**src/rtl/bus_arbiter_pkg.sv**
```systemverilog
// rtl/bus_arbiter_pkg.sv - memory bus request/response structs, arbiter state enum and masking helpers
package bundle;

  typedef struct packed {
    logic        arvalid;
    logic [31:0] araddr;
    logic [3:0]  rlen;
    logic        rready;
    logic        awvalid;
    logic [31:0] awaddr;
    logic [3:0]  wlen;
    logic        wvalid;
    logic [31:0] wdata;
    logic [3:0]  wstrb;
    logic        wlast;
    logic        bready;
  } bus_query_req_t;

  typedef struct packed {
    logic        arready;
    logic        rvalid;
    logic [31:0] rdata;
    logic        rlast;
    logic        awready;
    logic        wready;
    logic        bvalid;
  } bus_query_resp_t;

  typedef enum logic [1:0] {
    ARB_IDLE  = 2'd0,
    ARB_READ  = 2'd1,
    ARB_WRITE = 2'd2
  } arb_state_t;

  // A master is asking for the bus when either address channel is valid.
  function automatic logic req_active(input bus_query_req_t r);
    return r.arvalid | r.awvalid;
  endfunction

  // Read grant: every write-channel field is hidden from the memory side.
  function automatic bus_query_req_t read_view(input bus_query_req_t r);
    bus_query_req_t v;
    v         = r;
    v.awvalid = 1'b0;
    v.awaddr  = '0;
    v.wlen    = '0;
    v.wvalid  = 1'b0;
    v.wdata   = '0;
    v.wstrb   = '0;
    v.wlast   = 1'b0;
    v.bready  = 1'b0;
    return v;
  endfunction

  // Write grant: the read request/acceptance is hidden so it waits for its own grant.
  function automatic bus_query_req_t write_view(input bus_query_req_t r);
    bus_query_req_t v;
    v         = r;
    v.arvalid = 1'b0;
    v.rlen    = '0;
    v.rready  = 1'b0;
    return v;
  endfunction

endpackage

```
**src/rtl/bus_arbiter_if.sv**
```systemverilog
// rtl/bus_arbiter_if.sv - bundled master-side and memory-side bus signals of the arbiter
interface bus_arbiter_if
  import bundle::*;
#(
  parameter int NUM_MASTERS = 3,
  parameter int ID_W        = $clog2(NUM_MASTERS)
) ();

  bus_query_req_t  [NUM_MASTERS-1:0] m_req;
  bus_query_resp_t [NUM_MASTERS-1:0] m_resp;
  bus_query_req_t                    s_req;
  bus_query_resp_t                   s_resp;
  logic            [ID_W-1:0]        grant_id;
  logic                              busy;

  // Arbiter view.
  modport slave (
    input  m_req,
    input  s_resp,
    output m_resp,
    output s_req,
    output grant_id,
    output busy
  );

  // Environment view: cache masters plus memory controller.
  modport master (
    output m_req,
    output s_resp,
    input  m_resp,
    input  s_req,
    input  grant_id,
    input  busy
  );

endinterface

```
**src/rtl/bus_arb_picker.sv**
```systemverilog
// rtl/bus_arb_picker.sv - combinational winner selection; BUS_ARB_ROUND_ROBIN_EN selects round-robin
module bus_arb_picker #(
  parameter int NUM_MASTERS = 3,
  parameter int ID_W        = $clog2(NUM_MASTERS)
) (
  input  logic [NUM_MASTERS-1:0] req,
  input  logic [ID_W-1:0]        last_grant,
  output logic                   pick_valid,
  output logic [ID_W-1:0]        pick_id
);

`ifdef BUS_ARB_ROUND_ROBIN_EN
  // Round-robin: scan starting one past the previous winner, wrapping around.
  always_comb begin
    int idx;
    pick_valid = 1'b0;
    pick_id    = '0;
    idx        = 0;
    for (int off = 1; off <= NUM_MASTERS; off++) begin
      idx = (int'(last_grant) + off) % NUM_MASTERS;
      if (!pick_valid && req[idx]) begin
        pick_valid = 1'b1;
        pick_id    = ID_W'(idx);
      end
    end
  end
`else
  logic unused_last_grant;
  assign unused_last_grant = ^last_grant;

  // Fixed priority: scanning downward lets the lowest requesting index win.
  always_comb begin
    pick_valid = 1'b0;
    pick_id    = '0;
    for (int i = NUM_MASTERS - 1; i >= 0; i--) begin
      if (req[i]) begin
        pick_valid = 1'b1;
        pick_id    = ID_W'(i);
      end
    end
  end
`endif

endmodule

```
**src/rtl/bus_arbiter.sv**
```systemverilog
// rtl/bus_arbiter.sv - burst-granular memory bus arbiter; BUS_ARB_ROUND_ROBIN_EN enables round-robin picking
module bus_arbiter
  import bundle::*;
#(
  parameter int NUM_MASTERS = 3,
  parameter int ID_W        = $clog2(NUM_MASTERS)
) (
  input  logic         clk,
  input  logic         rst_n,
  bus_arbiter_if.slave bus
);

  arb_state_t                       state_q;
  arb_state_t                       state_d;
  logic            [ID_W-1:0]       grant_q;
  logic            [NUM_MASTERS-1:0] req_vec;
  logic                             pick_valid;
  logic            [ID_W-1:0]       pick_id;
  logic            [ID_W-1:0]       last_grant;
  logic            [3:0]            rbeat_cnt_q;
  logic            [3:0]            rlen_q;
  bus_query_req_t                   sel_req;
  bus_query_req_t                   fwd_req;
  bus_query_resp_t [NUM_MASTERS-1:0] resp_vec;
  logic                             take_grant;
  logic                             read_beat;
  logic                             read_done;
  logic                             write_done;

  // Collapse each master's request into one bit for the picker.
  always_comb begin
    req_vec = '0;
    for (int i = 0; i < NUM_MASTERS; i++) begin
      req_vec[i] = req_active(bus.m_req[i]);
    end
  end

`ifdef BUS_ARB_ROUND_ROBIN_EN
  logic [ID_W-1:0] last_grant_q;

  // Remember the latest winner; reset value makes master 0 first in line.
  always_ff @(posedge clk or negedge rst_n) begin
    if (!rst_n) begin
      last_grant_q <= ID_W'(NUM_MASTERS - 1);
    end else if (take_grant) begin
      last_grant_q <= pick_id;
    end
  end

  assign last_grant = last_grant_q;
`else
  assign last_grant = '0;
`endif

  bus_arb_picker #(
    .NUM_MASTERS (NUM_MASTERS),
    .ID_W        (ID_W)
  ) u_picker (
    .req        (req_vec),
    .last_grant (last_grant),
    .pick_valid (pick_valid),
    .pick_id    (pick_id)
  );

  assign take_grant = (state_q == ARB_IDLE) && pick_valid;
  assign sel_req    = bus.m_req[grant_q];
  assign read_beat  = (state_q == ARB_READ) && bus.s_resp.rvalid && fwd_req.rready;
  assign read_done  = read_beat && bus.s_resp.rlast;
  assign write_done = (state_q == ARB_WRITE) && bus.s_resp.bvalid && fwd_req.bready;

  // State register; reset abandons any burst in flight.
  always_ff @(posedge clk or negedge rst_n) begin
    if (!rst_n) begin
      state_q <= ARB_IDLE;
    end else begin
      state_q <= state_d;
    end
  end

  // Grant index and read-beat bookkeeping, all latched when a grant is taken.
  always_ff @(posedge clk or negedge rst_n) begin
    if (!rst_n) begin
      grant_q     <= '0;
      rbeat_cnt_q <= '0;
      rlen_q      <= '0;
    end else if (take_grant) begin
      grant_q     <= pick_id;
      rbeat_cnt_q <= '0;
      rlen_q      <= bus.m_req[pick_id].rlen;
    end else if (read_beat) begin
      rbeat_cnt_q <= rbeat_cnt_q + 4'd1;
    end
  end

  // Next state: writes win over reads from the same master; completion always returns to idle.
  always_comb begin
    state_d = state_q;
    case (state_q)
      ARB_IDLE: begin
        if (pick_valid) begin
          state_d = bus.m_req[pick_id].awvalid ? ARB_WRITE : ARB_READ;
        end
      end
      ARB_READ: begin
        if (read_done) begin
          state_d = ARB_IDLE;
        end
      end
      ARB_WRITE: begin
        if (write_done) begin
          state_d = ARB_IDLE;
        end
      end
      default: state_d = ARB_IDLE;
    endcase
  end

  // Outputs: mask the granted request per burst type and steer the response to the grant holder only.
  always_comb begin
    fwd_req  = '0;
    resp_vec = '0;
    case (state_q)
      ARB_READ: begin
        fwd_req           = read_view(sel_req);
        resp_vec[grant_q] = bus.s_resp;
      end
      ARB_WRITE: begin
        fwd_req           = write_view(sel_req);
        resp_vec[grant_q] = bus.s_resp;
      end
      default: begin
        fwd_req  = '0;
        resp_vec = '0;
      end
    endcase
  end

  assign bus.s_req    = fwd_req;
  assign bus.m_resp   = resp_vec;
  assign bus.grant_id = grant_q;
  assign bus.busy     = (state_q != ARB_IDLE);

`ifndef SYNTHESIS
  // rlast ends the burst regardless; flag a slave whose beat count disagrees with the requested length.
  a_rlast_len : assert property (@(posedge clk) disable iff (!rst_n)
    read_done |-> (rbeat_cnt_q == rlen_q - 4'd1));
`endif

endmodule
```
**src/flat_wrapper.sv**
```systemverilog
// flat-port wrapper written by rule: the top's interface ports become plain ports
module bus_arbiter_flat import bundle::*;
#(
  parameter int NUM_MASTERS = 3,
  parameter int ID_W        = $clog2(NUM_MASTERS)
)
  (clk, rst_n, bus_m_req, bus_s_resp, bus_m_resp, bus_s_req, bus_grant_id, bus_busy);
  bus_arbiter_if #(.NUM_MASTERS(NUM_MASTERS), .ID_W(ID_W)) bus_i ();
  input  logic clk;
  input  logic rst_n;
  input wire logic [$bits(bus_i.m_req)-1:0] bus_m_req;
  input wire logic [$bits(bus_i.s_resp)-1:0] bus_s_resp;
  output wire logic [$bits(bus_i.m_resp)-1:0] bus_m_resp;
  output wire logic [$bits(bus_i.s_req)-1:0] bus_s_req;
  output wire logic [$bits(bus_i.grant_id)-1:0] bus_grant_id;
  output wire logic [$bits(bus_i.busy)-1:0] bus_busy;
  assign bus_i.m_req = bus_m_req;
  assign bus_i.s_resp = bus_s_resp;
  assign bus_m_resp = bus_i.m_resp;
  assign bus_s_req = bus_i.s_req;
  assign bus_grant_id = bus_i.grant_id;
  assign bus_busy = bus_i.busy;
  bus_arbiter #(.NUM_MASTERS(NUM_MASTERS), .ID_W(ID_W)) u_core (.clk(clk), .rst_n(rst_n), .bus(bus_i));
endmodule
```
**config.mk**
```make
export PLATFORM = asap7
export DESIGN_NAME = bus_arbiter_flat
export DESIGN_NICKNAME = d
export VERILOG_FILES = /design/src/rtl/bus_arbiter_pkg.sv /design/src/rtl/bus_arbiter_if.sv /design/src/rtl/bus_arb_picker.sv /design/src/rtl/bus_arbiter.sv /design/src/flat_wrapper.sv
export SDC_FILE = /design/constraint.sdc
export NUM_CORES = 1
export LEC_CHECK = 0
export BUFFER_PORTS_ARGS = -buffer_cell BUFx4_ASAP7_75t_R
export CELL_PAD_IN_SITES_DETAIL_PLACEMENT = 1
export CELL_PAD_IN_SITES_GLOBAL_PLACEMENT = 1
export CORE_AREA = 1 1 19.8 20
export CORNER = BC
export CTS_CLUSTER_SIZE = 24
export DETAILED_ROUTE_END_ITERATION = 10
export DIE_AREA = 0 0 20.8 21
export GPL_ROUTABILITY_DRIVEN = 0
export MAX_ROUTING_LAYER = M5
export PLACE_DENSITY_LB_ADDON = 0.2
export SETUP_SLACK_MARGIN = 30.0
export SKIP_CTS_REPAIR_TIMING = 1
export SYNTH_ARGS = -nofsm -noshare
export SYNTH_HDL_FRONTEND = slang
export SYNTH_SLANG_ARGS = --single-unit
export TNS_END_PERCENT = 1
```
**constraint.sdc**
```tcl
# times in ps, capacitances in fF
create_clock -name clk -period 270 [get_ports clk]
set_clock_uncertainty 5 [all_clocks]
set_input_delay 0 -clock clk [delete_from_list [all_inputs] [get_ports clk]]
set_output_delay 0 -clock clk [all_outputs]
set_load 0.5 [all_outputs]
```
# [Word level (Yosys, flattened, before mapping)]
# Index checks and enable logic that the tools add are counted.
[word_totals] inputBits=382 regBits=4 out_inout_bits=231 elab_cells=44
[classes] bitwise_logic=4 magnitude_cmp=3 n_eq_ne=5 mux=19 reduce_logical=11
[ops] cell="114-bit binary-select mux with 2-bit select" count=2
[ops] cell="114-bit 2-to-1 mux" count=2
[ops] cell="114-bit one-hot mux with 2 select lines" count=1
[ops] cell="114-bit bitwise AND" count=1
[ops] cell="38-bit demux with 2-bit select" count=1
[ops] cell="76-bit 2-to-1 mux" count=1
[ops] cell="38-bit 2-to-1 mux" count=1
[ops] cell="2-bit 2-to-1 mux" count=7
[ops] cell="1-bit logical AND" count=7
[ops] cell="2-bit by 3-bit less-than comparator with 1-bit output, second input constant" count=2
[ops] cell="2-bit by 1-bit != test with 1-bit output, second input constant" count=3
[ops] cell="2-bit one-hot mux with 3 select lines" count=1
[ops] cell="1-bit 2-to-1 mux" count=3
[ops] cell="1-bit OR" count=3
[ops] cell="3-bit AND reduction" count=1
[ops] cell="2-bit by 1-bit == test with 1-bit output, second input constant" count=1
[ops] cell="2-bit == test, second input constant" count=1
[ops] cell="2-bit by 1-bit >= comparator with 1-bit output, second input constant" count=1
[ops] cell="2-bit zero test" count=1
[ops] cell="2-bit nonzero test" count=1
[ops] cell="2-bit OR reduction" count=1

# [Depth between registers and ports, before layout]
# Gate-level depths: netlist of the first run.
[logic_depth] word_depth=9 mapped_depth=6 ltp_nobuf=4

# [Modules after synthesis]
# Synthesis of the first run repeated with hierarchy kept, for this count alone.
[hier_totals] hier_cells=693 area_unflattened_um2=69.459
[modules_own_cells] mod="bus_arbiter" seq_area_each_um2=1.516 area_each_um2=69.065 cells_per_inst=688 instances=1
[modules_own_cells] mod="bus_arb_picker" seq_area_each_um2=0.000 area_each_um2=0.394 cells_per_inst=5 instances=1

# [Worst setup path after synthesis of the first run]
# Ideal clock, no wire load.
[synth_path] kind="reg2out" startpoint="register u_core.state_q[1]" endpoint="output port bus_m_resp[18]" arrival_time_ps=161.0 slack_ps=104.0 path_buffers=2 path_stages_with_launch=6 required_time_ps=265.0 path_cell_list="DFFASRHQNx1 -> XOR2x2 -> AND3x1 -> BUFx6f -> BUFx12f -> AND2x4"
[synth_between] elab_chain_cells=3 word_cells_on_any_way=4 cone_classes="eq/ne: 2; mux: 1; reduce/logical: 1"
[synth_rtl] element="from (decl)" line_no="bus_arbiter.sv:13" source="arb_state_t state_q;"
[synth_rtl] element="from (signal assigned)" line_no="bus_arbiter.sv:76" source="state_q <= state_d;"
[synth_rtl] element="2-bit == test or 2-bit by 1-bit == test with 1-bit output (tied branches)" line_no="bus_arbiter.sv:122" source="case (state_q)"
[synth_rtl] element="2-bit OR reduction (no source line) (*)"
[synth_rtl] element="114-bit 2-to-1 mux (*)"
[synth_rtl] element="to (decl)" line_no="flat_wrapper.sv:13" source="output wire logic [$bits(bus_i.m_resp)-1:0] bus_m_resp;"
# Every way passes the cells marked *; elsewhere a longest branch is shown, timed or not.

# [Worst setup path in the final report of the first run]
[layout_path] startpoint="register u_core.grant_q[1] (netlist: u_core.bus.grant_id[1])" endpoint="output port bus_s_req[32]"
[layout_between] elab_chain_cells=3
[layout_rtl] element="from (decl)" line_no="bus_arbiter.sv:15" source="logic [ID_W-1:0] grant_q;"
[layout_rtl] element="from (signal assigned)" line_no="bus_arbiter.sv:87" source="grant_q <= pick_id;"
[layout_rtl] element="114-bit binary-select mux with 2-bit select" line_no="bus_arbiter.sv:66" source="assign sel_req = bus.m_req[grant_q];"
[layout_rtl] element="114-bit 2-to-1 mux (not written as such)" line_no="bus_arbiter.sv:66"
[layout_rtl] element="114-bit one-hot mux with 2 select lines" line_no="bus_arbiter.sv:122"
[layout_rtl] element="to (decl)" line_no="flat_wrapper.sv:14" source="output wire logic [$bits(bus_i.s_req)-1:0] bus_s_req;"
# No other way between the ends. The select of a mux whose other input is x is not followed.

==> results.txt, run 1 <==
In this run the power density over the cells is between 20000 and 30000 mW/mm^2. VDD sags by at most 6.06 mV. For this run, the number of Yosys warnings is 1. The worst setup path is captured at an output port. The critical path is of the reg2out type.

Summed over all layers, the routed wires come to 4.00 mm. The post-route cell area came out at roughly 130 sq um. The number of buffers created by CTS is 3. Summed over all cells, the static leakage comes to 100 nW.

The pin count of the biggest net entering global routing is between 90 and 100. The flow ran to the end, and the final reports show no timing, DRC or antenna violations. Walking the worst path, the cells encountered are BUFx6f, BUFx3, INVx2, BUFx8, AO21x1, AO22x1, AND2x2, BUFx4. The number of nets with antenna violations after routing is 0. The peak clock frequency supported by timing is between 4000 and 5000 MHz.

The total global-route track usage came out at 13.4%. The die area came out at ~440 sq um. The number of cells in the design after placement is 1386. In this run the deepest clock path goes through 2 buffers.

The width of the chip came out at 20.8 um. The number of global-route vias before repair came to 9003. The sequential area share after synthesis is 2.22%. The core box area came out at 354 sq um. The area of placed instances came out at 131 sq um.

The clock input transition at the sequential cells of the worst setup and hold paths is 7 ps. The number of antenna cells inserted came out at 0. The via count of the routed design is 9033. The final count of negative-setup-slack endpoints is 0. The die height is 21 um.

The minimum period implied by the final worst setup slack is between 200 and 250 ps. The global routing usage on M2 is 20.0%. For the pin with the worst max-slew slack, the measured transition is 106 ps. The level count of the clock H-tree is 1.

The CTS root buffer is BUFx4_ASAP7_75t_R. The initial detailed-routing violation count came out at 113. The cell count after synthesis came out at 686. After synthesis the netlist holds a flip-flop and latch count of 4.

The post-synthesis instance area came out at ~70 sq um. The count of port buffers added during placement is between 600 and 700. The initial utilization of the core area, before any placement, comes to about 19%.

STA classifies the critical path startpoint as a flop. In the layout the commonest cells are BUFx4_ASAP7_75t_R (617), AND2x2_ASAP7_75t_R (249), AO21x1_ASAP7_75t_R (118). After detailed routing, the number of vias per cell comes to 6.42.

After synthesis, the netlist uses 23 different library cells. The delay contributed by the slowest stage of the critical path is 41 ps. Global routing used 18.4% of the available M3 tracks. Among cell families on the critical path, the largest total delay comes from buffers and inverters. The final count of pins violating max slew came to 0. The average wire per standard cell is between 2 and 3 um. The share of layout cells above drive strength 1 came out at about 76%.

The tree built by TritonCTS fans out to 4 sinks. The arrival time at the worst endpoint came out at 241 ps. At the later pin of the worst-skew pair, clock insertion delay measures about 33 ps. Row generation in the floorplan step produced 70 rows.

The final clock period utilization by the worst path is 91.1%. The total number of nets in the final design is 1651. The final hold violation count is 0. TritonCTS built the clock tree. The mean cell area of the mapped netlist is 0.0996 sq um. The max-cap check violation count came out at 0. The global routing stage identified its most utilized layer as M2. Among all stages on the critical path, the largest delay is contributed by DFFASRHQNx1_ASAP7_75t_R. Global routing finished with a remaining overflow of 0. The estimated wirelength of the detail-placed design is 3.28 mm. The min-delay analysis places its worst path in the category in2reg.

The number of detailed-route iterations in the first pass is 4. The number of primary I/O pins came out at 613. The total buffers and inverters traversed by the critical path is 5. The global-route wire length before repair came out at 5.52 mm. The count of placed standard cells in the final layout, fillers left out is between 1000 and 1500.

The area growth from synthesis to layout is 96.2%. At the worst endpoint, the required time is 265 ps. For this run, design rule violations remaining after detail routing come to 0. The critical-path maximum fanout is 68. The sum of negative setup slack came out at 0 ps. Leaving out fill and tap cells, the most frequent cell in the layout is BUFx4_ASAP7_75t_R. Headroom to the max-slew limit came out at between 60 and 70%. The global-route M4 utilization came out at 7.01%. Setup repair after global routing could not meet its margin everywhere.
final cells by class:
class                      count  area (sq um)
timing repair buffer         652          67.1
inverter                      10         0.467
tap                          140          4.08
clock buffer                   3         0.306
fill                        2402           220
sequential                     4          1.52
tie                            4         0.175
multi-input combinational    594          60.4
path summary, 6_finish.rpt:
kind | startpoint | end | slack [ps] | cells past startpoint
min | bus_m_req[75] | u_core.state_q[0] | 0.9 | 4
min reg2reg | u_core.state_q[0] | u_core.bus.grant_id[1] | 65 | 2
max in group asynchronous | rst_n | u_core.state_q[1] | 240 | 5
max | u_core.bus.grant_id[1] | bus_s_req[32] | 24 | 8
min in group asynchronous | rst_n | u_core.bus.grant_id[0] | 9 | 5
max reg2reg | u_core.bus.grant_id[1] | u_core.state_q[0] | 82 | 6
stage by stage:
stage               power, mW  util, %  worst slack, ps  hold slack, ps
CTS                      3.66     37.0             20.8           -41.6
global route             3.90     37.8             19.6            2.15
global placement         3.62     36.9             57.6           -5.44
detailed placement       3.63     36.9             57.0           -5.52
floorplan                2.27        -              104           -21.9
finish                   3.72     37.8             23.9           0.949
worst register-to-register path, stage delays in order (launching register included):
cell and delay [ps]:
DFFASRHQNx1_ASAP7_75t_R 41, BUFx6f_ASAP7_75t_R 18, BUFx4_ASAP7_75t_R 38, NAND2x1_ASAP7_75t_R 22, OA211x2_ASAP7_75t_R 22, OA21x2_ASAP7_75t_R 17
AO21x1_ASAP7_75t_R 12
cell usage after synthesis:
cell type	number	area, sq um
AND2x2_ASAP7_75t_R	262	22.9
AO21x1_ASAP7_75t_R	118	10.3
AO22x1_ASAP7_75t_R	112	14.7
BUFx2_ASAP7_75t_R	57	4.16
AND3x1_ASAP7_75t_R	43	3.76
AND2x4_ASAP7_75t_R	40	5.83
BUFx3_ASAP7_75t_R	14	1.22
INVx1_ASAP7_75t_R	8	0.350
BUFx12f_ASAP7_75t_R	4	1.05
DFFASRHQNx1_ASAP7_75t_R	4	1.52
NAND2x1_ASAP7_75t_R	4	0.350
OA211x2_ASAP7_75t_R	3	0.350
AOI21x1_ASAP7_75t_R	2	0.233
BUFx6f_ASAP7_75t_R	2	0.292
INVx2_ASAP7_75t_R	2	0.117
NOR2x1_ASAP7_75t_R	2	0.175
OA21x2_ASAP7_75t_R	2	0.204
OR4x1_ASAP7_75t_R	2	0.204
NAND3x1_ASAP7_75t_R	1	0.160
OAI21x1_ASAP7_75t_R	1	0.117
OR2x2_ASAP7_75t_R	1	0.0875
TIEHIx1_ASAP7_75t_R	1	0.0437
XOR2x2_ASAP7_75t_R	1	0.160
power breakdown:
part	leakage (nW)	internal (mW)	switching, mW
sequential	0.450	0.0374	0.0114
combinational	99.5	2.30	1.33
clock	0.228	0.0263	0.00880
total	100	2.37	1.35
cell families after synthesis:
family | Yosys count | share of synthesized area [%]
XOR/XNOR | 1 | 0.235
AND/OR/NAND/NOR | 355 | 49.0
flip-flops | 4 | 2.22
buffers and inverters | 87 | 10.5
other | 1 | 0.0640
AO/OA/AOI/OAI | 238 | 37.9
metal layers:
layer  routed length, um  share of wire, %
M3                  1620                40
M2                  1360                34
M6                     0                 0
M7                     0                 0
M5                   454                11
M4                   571                14
state kept, by name, summed over array words and instances, names as in the netlist:
name and count:
u_core.state_q 2, u_core.bus.grant_id 2
(Power assumes the default switching activity.)
==> run 2, diff against run 1 <==
- REMOVE_ABC_BUFFERS: not set -> 1
- TNS_END_PERCENT: 1 -> not set
==> results.txt, run 2 (synthesis results as in run 1) <==
The flow ran to the end, and the final reports show no timing, DRC or antenna violations. The count of placed standard cells in the final layout, fillers left out came out at 1401. On the worst path, the slowest cell contributes a delay of 47 ps. The length of routed M3 wiring is 1.54 mm. The remaining routing DRC violations came out at 0. In this run the number of H-tree levels came out at 1.

Relative to the synthesized area, the layout overhead comes to 95.8%. Registers take 1.52 sq um. The die area is 437 sq um.

In this run the standard cell core region covers 354 sq um. The ratio of routed vias to standard cells is 6.53. Internal power comes to 2.40 mW. Summed over all nets, wire length on M4 after detailed routing comes to roughly 540 um. The first routing iteration left 138 violations. The critical path goes through XOR2x2, BUFx6f, AND2x4, BUFx4. The clock input transition at the sequential cells of the worst setup and hold paths came out at about 8 ps. The max-cap check violation count came out at 0. The arrival time at the worst endpoint is 236 ps. Global routing consumed, over all layers together, 13.8% of the routing resources. The global-route wire length before repair came out at 5.65 mm.

The library cells used most frequently in the layout, excluding fill and tap cells, are BUFx4_ASAP7_75t_R (616), AND2x2_ASAP7_75t_R (234), AO21x1_ASAP7_75t_R (118). The number of antenna cells inserted came out at 0. The area used by multi-input combinational logic came out at 61.2 sq um. STA classifies the critical path endpoint as an output port. For the pin with the worst max-slew slack, the measured transition is 166 ps. The total of fill cells in the finished design came out at about 2400. Power comes to 3.77 mW. The detailed-routing wirelength on M2 came out at between 1 and 1.5 mm.

The pin count of the biggest net entering global routing came out at 75. For this design the ratio of total power to cell area is about 28000 mW/mm^2. In this run the worst path has a maximum fanout of 70. The commonest non-fill, non-tap cell in the layout is BUFx4_ASAP7_75t_R. The final count of pins violating max slew came out at 0. The estimated wirelength of the detail-placed design is 3.38 mm. The share of layout cells above drive strength 1 is 76.1%. After layout, the minimum clock period comes to 241 ps. The type of the tightest min-delay check is in2reg.

The clock latency of the later-clocked register in the worst-skew pair came out at around 33 ps. The die height is 21 um. The number of nets with antenna violations after routing is 0. The final count of negative-setup-slack endpoints is 0. The count of port buffers added during placement came out at 612. The total clock sinks is 4. In this run the static leakage power is 100 nW. The net switching share of the total power is 36.3%. The number of detailed-route iterations in the first pass came out at 4.

The post-place setup slack is 55.1 ps. The total number of nets in the final design is 1645. The number of primary I/O pins came out at a little over 600. In this run the core area contains 70 standard-cell rows.

The starting utilization of the core area came out at 19.3%. Measured against its own limit, the worst slew margin works out to 48.0%. The start-to-end type of the worst setup path is reg2out. The worst supply voltage drop on vdd is 9.13 mV. The utilization after layout came out at 37.8%. Per report_power, the clock group accounts for 1.0% of the total. The width of the chip is 20.8 um. The root buffer cell chosen for the clock tree is BUFx4_ASAP7_75t_R. In this run the cell area measured after placement is 130 sq um.

The final hold violation count came out at 0. In the final timing run, aggregate negative setup slack is 0 ps. The clock tree from TritonCTS is done.

The final clock period utilization by the worst path is between 80% and 90%. On the critical path, the stage with the largest delay is an instance of DFFASRHQNx1_ASAP7_75t_R. The via count of the routed design came out at 9151.

The peak clock frequency supported by timing came out at between 4000 and 5000 MHz. The reported net switching power came out at between 1 and 1.5 mW. The type of origin of the critical path is a flop. The average wire per standard cell is 2.91 um. Buffers inserted during clock tree synthesis total 3. The total global routing overflow is 0. The critical path data required time came out at 265 ps. The total length of routed wires is 4.07 mm. Combinational cells account for 97.7% of the total power. The number of global-route vias before repair is 9122.

The worst path setup slack after routing came out at about 29 ps. Setup repair after global routing could not meet its margin everywhere. With fillers left out, the area of the finished cells amounts to 134 sq um. The number of buffers on the longest clock path came out at 2.

The number of cells in the design after placement came out at 1385. The tightest hold path in the finished design has a slack of 0.201 ps. The share of power burned in registers came out at around 1.3%.
## run 2: layer usage
layer,part of all wire (%),track usage [%],up-vias
M4,13,6.84,422
M3,38,17.8,768
M5,15,7.92,0
M6,0,-,0
M1,-,-,3517
M2,34,20.6,4444
M7,0,-,-
## run 2: final timing paths
path / slack (ps) / start / end / cells after the start
min in group asynchronous: 9 / rst_n / u_core.state_q[0] / 5
max in group asynchronous: 240 / rst_n / u_core.bus.grant_id[0] / 5
min: 0.2 / bus_m_req[75] / u_core.state_q[0] / 4
max reg2reg: 76 / u_core.bus.grant_id[1] / u_core.state_q[1] / 6
min reg2reg: 68 / u_core.bus.grant_id[1] / u_core.bus.grant_id[1] / 2
max: 29 / u_core.state_q[0] / bus_s_req[104] / 4
## run 2: area by class of cell
| class | count | area share, % |
|---|---|---|
| clock buffers | 3 | 0.229 |
| inverters | 10 | 0.371 |
| multi-input cells | 594 | 45.8 |
| flip-flops and latches | 4 | 1.13 |
| well taps | 140 | 3.05 |
| tie cells | 4 | 0.131 |
| repair buffers | 646 | 49.3 |
## run 2: power by group through the flow
stage	combinational [mW]	sequential (mW)	clock, mW
finish	3.68	0.0480	0.0368
CTS	3.56	0.0566	0.0371
global placement	3.56	0.0559	0
floorplan	2.03	0.165	0
detailed placement	3.55	0.0568	0
global route	3.85	0.0487	0.0385
## run 2: worst max-delay path, delay by kind of cell, from the launching register on
family | cells | cell delay [ps]
flip-flops | 1 | 47
AND/OR/NAND/NOR | 1 | 40
buffers and inverters | 2 | 38
XOR/XNOR | 1 | 28
==> run 3, diff against run 2 <==
- CTS_CLUSTER_SIZE: 24 -> not set
- GPL_TIMING_DRIVEN: not set -> 0
==> results.txt, run 3 (synthesis results as in run 1) <==
The run finished with clean final reports. The total of fill cells in the finished design came out at 2402. The estimated wirelength of the detail-placed design came out at 3.33 mm. The total global-route track usage came out at 13.5%. Dividing the detail-routed via count by the number of cells gives ~6.6.

The clock latency of the later-clocked register in the worst-skew pair is between 30 and 40 ps. The global-route wire length before repair is 5.53 mm. In the final layout, the share of cells above drive strength 1 is 79.3%. The library cell used most frequently in the layout, excluding fill and tap cells, is BUFx4_ASAP7_75t_R. The worst path uses 93.4% of the clock period. The final hold violation count came out at 0.

The width of the chip came out at 20.8 um. The worst hold path begins at bus_m_req[75]. Setup violations remaining at the end of the flow were counted as 0. The pre-antenna-repair detailed-routing pass consisted of 4 iterations. The level count of the clock H-tree is 1. The number of buffers on the longest clock path is 2.

Across the run, the number of max-cap violations was 0. The reg-to-reg endpoint is u_core.state_q[0]. For this run, the top clock speed supported by timing is between 3000 and 4000 MHz.

The starting utilization of the core area came out at 19.3%. The number of nets with antenna violations after routing is 0. At the end of the flow the core is filled with cells to between 40 and 50%. After layout, the design draws a total of 4.36 mW. The via count of the routed design is approximately 9600. The die covers approximately 440 sq um. The critical path data required time is 265 ps. The floorplan step set the die height to roughly 21 um. The number of global-route vias before repair was 9086.

The number of buffers created by CTS came out at 3. The type of the tightest min-delay check is in2reg. The CTS root buffer is BUFx4_ASAP7_75t_R. The core box area came out at 354 sq um.

For this design the static power due to leakage is 115 nW. The clock input transition at the sequential cells of the worst setup and hold paths is 7 ps. The library cells used most frequently in the layout, excluding fill and tap cells, are BUFx4_ASAP7_75t_R (603), AND2x2_ASAP7_75t_R (243), AO21x1_ASAP7_75t_R (118). The initial detailed-routing violation count is 114.

The most critical setup path has its endpoint at bus_s_req[3]. The pin count of the biggest net entering global routing came out at 80. The total clock sinks came out at 4. The count of port buffers added during placement is 612. The worst supply voltage drop on vdd is 6.54 mV. The area growth from synthesis to layout came out at 113%. The headroom to the max-slew limit is about 70%. The setup slack of the most critical reg-to-reg path is 80 ps. STA classifies the critical path endpoint as an output port. The critical-path maximum fanout is 5. The instance count along the most critical hold path came out at 4.

The worst register-to-register path begins at u_core.bus.grant_id[1]. The number of core rows is 70. The number of primary I/O pins came out at 613. The type of origin of the critical path is a flop. The remaining routing DRC violations came out at 0.

Summed over all layers, the global routing overflow is 0. Setup repair after global routing could not meet its margin everywhere. Counting cells, the worst reg-to-reg path comes to 7.

The power density over the cells came out at around 30000 mW/mm^2. The total number of nets in the final design came out at 1700. The arrival time at the worst endpoint is between 200 and 250 ps.

The worst setup path is of the reg2out kind. The total length of routed wires is 4.48 mm. After routing the design area is 146 sq um. The origin of the worst setup path is u_core.bus.grant_id[1]. Once placement finished, the instance area stood at approximately 130 sq um. The final count of pins violating max slew is 0.

After detailed routing, the average wire length per cell comes to 3.08 um. The slew at the pin closest to its max-slew limit came out at 99.2 ps. The number of antenna cells inserted is 0. The minimum period implied by the final worst setup slack came out at 252 ps. TritonCTS built the clock tree.
[run 3: worst min path at each step]
stage	slack, ps	to
2_1_floorplan	-22	u_core.bus.grant_id[0]
6_report	2	u_core.state_q[0]
5_1_grt	1	u_core.state_q[0]
3_5_place_dp	-6	u_core.state_q[1]
4_1_cts	-41	u_core.bus.grant_id[1]
3_3_place_gp	-6	u_core.bus.grant_id[1]
[run 3: per-stage QoR]
stage / worst slack [ps] / cells / hold WS [ps] / setup TNS [ps]
after floorplan: -312 / 612 / -21.9 / -49142
after global placement: -560 / 1364 / -6.41 / -97271
after detailed placement: -90.6 / 1378 / -6.22 / -7273
after CTS: -123 / 1381 / -41.5 / -14527
after global routing: 8.20 / 1456 / 1.45 / 0
final: 17.7 / 1456 / 1.85 / 0
[run 3: power breakdown]
| group | internal (mW) | total (mW) | leakage, nW | switching, mW |
|---|---|---|---|---|
| sequential | 0.0374 | 0.0500 | 0.450 | 0.0126 |
| clock | 0.0263 | 0.0350 | 0.228 | 0.00877 |
| combinational | 2.74 | 4.27 | 114 | 1.53 |
[run 3: cell type report]
class | count | area (sq um) | area share (%)
clock buffer | 3 | 0.306 | 0.210
multi-input combinational | 603 | 62.6 | 43.0
inverter | 10 | 0.846 | 0.580
tap | 140 | 4.08 | 2.80
tie | 4 | 0.175 | 0.120
timing repair buffer | 692 | 76.1 | 52.3
sequential | 4 | 1.52 | 1.04
[run 3: worst max-delay path: stages, from the launching register on]
cell and delay [ps]:
DFFASRHQNx1_ASAP7_75t_R 52, BUFx16f_ASAP7_75t_R 24, BUFx3_ASAP7_75t_R 16, BUFx16f_ASAP7_75t_R 15, BUFx4_ASAP7_75t_R 22, AND2x2_ASAP7_75t_R 15, AO21x1_ASAP7_75t_R 15, AO22x1_ASAP7_75t_R 18
AND2x2_ASAP7_75t_R 14, BUFx4_ASAP7_75t_R 18
[run 3: routing by layer]
| metal | wire, um | vias to the layer above | global-route usage (%) |
|---|---|---|---|
| M1 | - | 3636 | - |
| M6 | 0 | 0 | - |
| M5 | 628 | 0 | 8.62 |
| M3 | 1760 | 805 | 17.1 |
| M2 | 1510 | 4759 | 19.1 |
| M4 | 578 | 427 | 7.21 |
| M7 | 0 | - | - |
